**config.mk**
```make
export PLATFORM = ihp-sg13g2
export DESIGN_NAME = sel_enc_seq
export DESIGN_NICKNAME = d
export VERILOG_FILES = /design/src/rtl/sel_enc_seq.sv
export SDC_FILE = /design/constraint.sdc
export NUM_CORES = 1
export LEC_CHECK = 0
export BUFFER_PORTS_ARGS = -buffer_cell sg13g2_buf_2
export CAP_MARGIN = 20
export CELL_PAD_IN_SITES_DETAIL_PLACEMENT = 0
export CELL_PAD_IN_SITES_GLOBAL_PLACEMENT = 1
export CORE_AREA = 24 24 119 113
export CTS_BUF_LIST = sg13g2_buf_8
export CTS_CLUSTER_SIZE = 7
export DETAILED_ROUTE_END_ITERATION = 12
export DIE_AREA = 0 0 143 137
export GPL_TIMING_DRIVEN = 1
export MAX_ROUTING_LAYER = Metal4
export PLACE_DENSITY = 0.85
export SYNTH_ARGS = -nofsm -noshare
export SYNTH_HDL_FRONTEND = slang
export SYNTH_SLANG_ARGS = --single-unit
```
**constraint.sdc**
```tcl
create_clock -name clock -period 1.42 [get_ports clock]
set_clock_uncertainty 0.05 [all_clocks]
set_input_delay 0.284 -clock clock [delete_from_list [all_inputs] [get_ports clock]]
set_output_delay 0.284 -clock clock [all_outputs]
set_load 0.005 [all_outputs]
```
**src/rtl/sel_enc_seq.sv**
```systemverilog
// sel_enc_seq
// Sequences one register-transfer instruction through bus read, execute-wait
// and write-back phases, producing one-hot register select buses.
//
// Ports:
//   clock       - single clock, all state changes on its rising edge
//   clear       - synchronous active-high reset
//   start       - request to sequence one instruction (sampled in IDLE only)
//   ir_in       - instruction word, Ra=[26:23], Rb=[22:19], Rc=[18:15]
//   base_mode   - Rb read uses base-address gating (drives BAOut)
//   use_rc      - instruction also reads Rc
//   wb_en       - instruction writes Ra
//   ex_cycles   - execute wait cycles minus one (0-7)
//   reg_out     - one-hot register-to-bus select
//   reg_enable  - one-hot register write enable
//   BAOut       - forces the selected register's bus output to zero
//   busy        - high whenever the sequencer is not idle
//   done        - single-cycle completion pulse
module sel_enc_seq #(
  parameter int NUM_REGS = 16,
  parameter int IR_WIDTH = 32
) (
  input  logic                clock,
  input  logic                clear,
  input  logic                start,
  input  logic [IR_WIDTH-1:0] ir_in,
  input  logic                base_mode,
  input  logic                use_rc,
  input  logic                wb_en,
  input  logic [2:0]          ex_cycles,
  output logic [NUM_REGS-1:0] reg_out,
  output logic [NUM_REGS-1:0] reg_enable,
  output logic                BAOut,
  output logic                busy,
  output logic                done
);

  typedef enum logic [2:0] {
    IDLE,
    READ_B,
    READ_C,
    EXEC,
    WRITE_A,
    DONE
  } state_t;

  state_t     state;
  state_t     nxt;
  logic [2:0] cnt;
  logic [3:0] ra;
  logic [3:0] rb;
  logic [3:0] rc;
  logic       ba;
  logic       rcUsed;
  logic       wb;
  logic [2:0] ex;

  // Only the three register fields of the instruction word matter here.
  logic unused_ir;
  assign unused_ir = ^{ir_in[IR_WIDTH-1:27], ir_in[14:0]};

  // Index to one-hot select; indices past the register file give no select.
  function automatic logic [NUM_REGS-1:0] decode(input logic [3:0] idx);
    logic [NUM_REGS-1:0] sel;
    sel = '0;
    for (int i = 0; i < NUM_REGS; i++) begin
      if (int'(idx) == i) sel[i] = 1'b1;
    end
    return sel;
  endfunction

  // State, execute counter and instruction fields. Fields are captured only
  // when a start is accepted, so inputs may change freely while busy. The
  // counter is loaded on entry to EXEC and counts down to zero inside it.
  always_ff @(posedge clock) begin
    if (clear) begin
      state  <= IDLE;
      cnt    <= 3'd0;
      ra     <= 4'd0;
      rb     <= 4'd0;
      rc     <= 4'd0;
      ba     <= 1'b0;
      rcUsed <= 1'b0;
      wb     <= 1'b0;
      ex     <= 3'd0;
    end else begin
      state <= nxt;
      if (state == IDLE && start) begin
        ra     <= ir_in[26:23];
        rb     <= ir_in[22:19];
        rc     <= ir_in[18:15];
        ba     <= base_mode;
        rcUsed <= use_rc;
        wb     <= wb_en;
        ex     <= ex_cycles;
      end
      if (nxt == EXEC && state != EXEC) begin
        cnt <= ex;
      end else if (state == EXEC && cnt != 3'd0) begin
        cnt <= cnt - 3'd1;
      end
    end
  end

  // Next-state logic. EXEC is left once the counter has reached zero, which
  // gives ex_cycles+1 cycles in EXEC.
  always_comb begin
    nxt = state;
    case (state)
      IDLE:    if (start) nxt = READ_B;
      READ_B:  nxt = rcUsed ? READ_C : EXEC;
      READ_C:  nxt = EXEC;
      EXEC:    if (cnt == 3'd0) nxt = wb ? WRITE_A : DONE;
      WRITE_A: nxt = DONE;
      DONE:    nxt = IDLE;
      default: nxt = IDLE;
    endcase
  end

  // Outputs depend only on the registered state and captured fields, so the
  // select buses are glitch-free relative to the inputs.
  always_comb begin
    reg_out    = '0;
    reg_enable = '0;
    BAOut      = 1'b0;
    busy       = (state != IDLE);
    done       = 1'b0;
    case (state)
      READ_B: begin
        reg_out = decode(rb);
        BAOut   = ba;
      end
      READ_C:  reg_out    = decode(rc);
      WRITE_A: reg_enable = decode(ra);
      DONE:    done       = 1'b1;
      default: ;
    endcase
  end

endmodule
```
# --- Word-level counts from Yosys, hierarchy flattened ---
# Cells that the tools add are included.
# W data, S select, Z words.
totals:
  output_inout_bits: 35
  reg_bits: 24
  in_bits: 41
  wordCells: 132
classes:
  eq_ne: 52
  mux: 59
  n_reduce_logical: 11
  add_sub_neg: 1
op_table:
  columns: ["op", "count"]
  rows:
  - ["$eq A4 B4 Y1 const B", 24]
  - ["$mux W1", 52]
  - ["$eq A4 B3 Y1 const B", 12]
  - ["$pmux W16 S2", 1]
  - ["$eq A4 B2 Y1 const B", 6]
  - ["$mux W16", 1]
  - ["$pmux W3 S5", 1]
  - ["$eq A4 B1 Y1 const B", 3]
  - ["$logic_not A4 Y1", 3]
  - ["$mux W3", 4]
  - ["$eq A3 B2 Y1 const B", 3]
  - ["$eq A3 B3 Y1 const B", 2]
  - ["$logic_not A3 Y1", 2]
  - ["$reduce_bool A3 Y1", 2]
  - ["$eq A3 B1 Y1 const B", 1]
  - ["$logic_and A1 B1 Y1", 3]
  - ["$ne A3 B2 Y1 const B", 1]
  - ["$sub A3 B1 Y3 const B", 1]
  - ["$reduce_bool A2 Y1", 1]

# --- Logic depth before layout (Yosys ltp) ---
depth:
  word_depth: 6
  ltp_mapped: 7
  depth_no_buf: 4

# --- Least setup slack after synthesis ---
# Ideal clock, no wire load.
synth_timing:
  kind: "register to output"
  from: "reg state[0]"
  to: "out reg_out[15]"
  t_arrival_ns: 0.873
  stages_incl_launch_ff: 6
  required_time_ns: 1.086
  n_path_buf: 1
  setup_slack_ns: 0.213
  path_cell_list: "dfrbpq_1 > buf_16 > nand2b_2 > o21ai_1 > a221oi_1 > nor2b_1"
synth_between:
  elab_chain_len: 2
  elab_cells_between_ends: 3
  cone_classes: "2 x eq/ne; 1 x mux"
synth_lines:
  columns: ["element", "line_no", "text"]
  rows:
  - ["start, declared", "47", "state_t state;"]
  - ["start signal, assigned", "87", "state <= nxt;"]
  - ["$eq A3 B2 Y1 or $eq A3 B1 Y1 (tied branches)", "128", "case (state)"]
  - ["$pmux W16 S2 (*)", "128", null]
  - ["end, declared", "31", "output logic [NUM_REGS-1:0] reg_out,"]
# Every way passes the cells marked *; elsewhere a longest branch is shown, timed or not.

# --- Worst setup path in the final report ---
layout_timing:
  from: "reg state[1]"
  to: "out reg_out[8]"
# The elaborated chain is that of the path after synthesis.

==> results.txt <==
The worst-case IR drop observed on VDD is 5.74 mV. The routed wire length per instance came out at between 20 and 25 um. The startpoint identified for the worst register-to-register timing path is state[1]. In the final layout, the share of cells above drive strength 1 is 27.7%. The final reports fail on setup timing. For this run, the post-layout net count is 372. Buffers placed on the I/O ports in this run total 55.

The fraction of the cycle the final worst path needs is 102%. The multi-input logic area came out at roughly 1600 um2. Synthesis instantiated 32 different standard cells from the library. The startpoint type of the worst setup path is a flip-flop. The smallest setup slack after layout came out at -0.0239 ns.

The most used flip-flop cell after synthesis is sg13g2_dfrbpq_1. The worst register-to-register path ends at cnt[1]. The synthesized cell area came out at around 3000 um2. Summed over all nets, wire length on Metal3 after detailed routing comes to approximately 2.7 mm. The total number of yosys warnings came out at 1. The placeable core region is just under 8000 um2. The number of cells on the worst reg-to-reg path is 8. The area growth from synthesis to layout is 34.8%.

The number of global-route vias before repair is ~1800. After synthesis, the largest area contributor takes up 40.2% of total cell area. The leading cell type in the layout, fill and taps excluded is sg13g2_buf_2. The global-route wire length before repair came out at roughly 11 mm. The number of buffers inserted during clock tree synthesis is 5. The die area came out at about 20000 um2. The violation count after the first detailed-route iteration came out at slightly above 80. The detailed-placement wirelength estimate came out at 5.57 mm. After synthesis the netlist holds a flip-flop and latch count of 24. Setup repair after global routing could not meet its margin everywhere. The total via count in the routed design came out at about 1700. The I/O pin count came out at 76. The CTS tree is built. The number of fill cells in the layout is 514. The power per cell area came out at just under 600 nW/um2. The post-placement cell count came out at ~300. The achievable clock frequency is between 600 and 700 MHz. The amount of wire on Metal4 after detailed routing is approximately 120 um. The first detailed-routing pass ran for 4 iterations. The library cells used most frequently in the layout, excluding fill and tap cells, are sg13g2_buf_2 (63), sg13g2_nand2_1 (44), sg13g2_buf_1 (33), sg13g2_tiehi (24). In this run the static leakage power is about 260 nW.

The number of buffers on the longest clock path came out at 2. The slew at the pin closest to its max-slew limit is 0.198 ns. The setup violation total in the final timing report is 1. The final hold violation count is 0. The tool flagged a number of max-cap violations equal to 0. The later pin in the worst-skew pair is clocked with a latency of roughly 0.14 ns. The routability congestion estimate from global placement is 0.610. Summed over all layers, the routed wires come to 6.89 mm.

The max-slew violation total from the final report came out at 0. The initial antenna violation count was 0. In this run the most critical hold path is launched from ba. The area of all sequential standard cells came out at around 1200 um2. Yosys attributes the largest share of cell area to sg13g2_dfrbpq_1 (40%), sg13g2_nand2_1 (11%), sg13g2_a21oi_1 (7.1%). The end point of the most critical hold path is ba. In the routed design, unresolved DRC markers number 0. The post-layout instance count excluding filler cells is about 330. The hold slack is approximately 0.24 ns. The post-route core utilization is between 50 and 60%. The synthesized design spends more area on one cell type than any other, namely sg13g2_dfrbpq_1. The routed design could run at a clock period as short as roughly 1.4 ns. A synthesized cell averages around 14 um2. The sort of element at the end of the critical path is an output pin.

The required time of the worst setup path came out at about 1.1 ns. The maximum fanout along the worst path is 4. The initial core utilization is about 37%. The tree is rooted in a sg13g2_buf_8. The overall routing resource usage is 6.64%.

The hold path depth came out at 2. The number of max-fanout violations in the final report came out at 0. The Metal2 layer wirelength in the final routing is 4.04 mm. The maximum number of pins on one net before global-route repair is 9.

The run finished, with violations left. The count of H-tree levels built during CTS came out at 2. The remaining number of nets flagged by the antenna check after routing came out at 0. The via-per-instance ratio came out at roughly 5.1. The antenna diode count came out at 0.

The gate count of the mapped netlist came out at about 210. After clock tree synthesis, the clock-pin slew on the worst setup and hold paths is 0.03 ns. The height of the die is 137 um.

The tightest min-delay check is of the flip-flop to flip-flop type. The final total negative setup slack is -0.0239 ns. The number of well taps is 0. The total power came out at 2.34 mW. The critical path is of the flip-flop to output pin type. The global-route congestion overflow total is 0. The max-slew headroom at the worst pin is 92.1%. The register-to-register setup slack is about 0.10 ns. The die is around 140 um wide. The worst endpoint data arrival time is between 1 and 1.5 ns. The sequential element share of the synthesized area is 40.2%.

CTS saw 24 sinks. The number of rows created at floorplan came out at 22.
==> through the flow <==
step | worst slack, ns | area, um2
floorplan | 0.213 | 3090
global placement | 0.0796 | 3570
detailed placement | 0.0728 | 3570
CTS | 0.000713 | 3800
global route | -0.102 | 3940
finish | -0.0239 | 3940
==> worst max-delay path, stage by stage (launching register included) <==
cell and delay [ns]:
sg13g2_dfrbpq_2 0.19, sg13g2_buf_2 0.08, sg13g2_nand2b_2 0.06, sg13g2_buf_1 0.10, sg13g2_buf_8 0.08, sg13g2_or4_1 0.16, sg13g2_and2_2 0.10, sg13g2_nor3_2 0.09
sg13g2_buf_2 0.09
==> Yosys cell counts (2+ instances only) <==
cell / instances
sg13g2_buf_1: 3
sg13g2_a21oi_1: 23
sg13g2_buf_8: 3
sg13g2_a221oi_1: 4
sg13g2_nor2b_1: 7
sg13g2_nand2_1: 45
sg13g2_nand4_1: 5
sg13g2_nor2_1: 27
sg13g2_nor3_1: 12
sg13g2_buf_2: 2
sg13g2_nand2b_2: 2
sg13g2_nand3_1: 3
sg13g2_or2_1: 3
sg13g2_dfrbpq_1: 24
sg13g2_nand3b_1: 3
sg13g2_inv_1: 5
sg13g2_a22oi_1: 4
sg13g2_and2_1: 10
sg13g2_o21ai_1: 10
sg13g2_mux2_1: 2
sg13g2_a21o_1: 3
sg13g2_nand2b_1: 3
==> worst max path at each step <==
stage               startpoint          end  slack [ns]  cells past startpoint
global route          state[1]  reg_out[15]       -0.10                      8
detailed placement    state[0]  reg_out[15]        0.07                      5
global placement      state[0]  reg_out[15]        0.08                      5
floorplan             state[0]  reg_out[15]        0.21                      5
CTS                   state[1]  reg_out[15]      0.0007                      7
finish                state[1]   reg_out[8]       -0.02                      8
==> state kept, by name, indices dropped and copies added, names as in the netlist <==
| signal | cells |
|---|---|
| rcUsed | 1 |
| wb | 1 |
| state | 3 |
| cnt | 3 |
| rc | 4 |
| rb | 4 |
| ba | 1 |
| ex | 3 |
| ra | 4 |
==> power by group <==
part | total (mW) | switching [mW] | internal (mW)
Sequential | 1.17 | 0.0834 | 1.08
Clock | 0.420 | 0.160 | 0.259
Combinational | 0.757 | 0.405 | 0.352
==> final cells by class <==
class                           count  share of cell area [%]
Clock buffer                        5                    2.99
Timing Repair Buffer               98                    21.5
Sequential cell                    24                    30.0
Inverter                            6                   0.874
Multi-Input combinational cell    172                    40.2
Tie cell                           24                    4.42
==> repair_timing <==
item | in CTS | in global routing
gates resized for setup | 5 | 13
pin swaps | 8 | 11
hold buffers | 0 | 0
setup buffers | 12 | 12
endpoints found under the setup margin | 19 | 35
==> metal layers <==
metal / GRT usage, % / share of wire, % / up-vias
Metal2: 12.4 / 59 / 713
Metal4: 0 / 1.7 / 0
Metal3: 7.36 / 40 / 15
Metal1: - / - / 955
Metal5: - / 0 / -
==> cells by family after synthesis <==
kind of cell | synth area share [%]
AOI/OAI and AO/OA | 15.0
DFF | 40.2
other | 0.248
muxes | 1.24
and+or+nand+nor | 36.3
buffers and inverters | 7.01
Power figures use the tool's default switching activity.
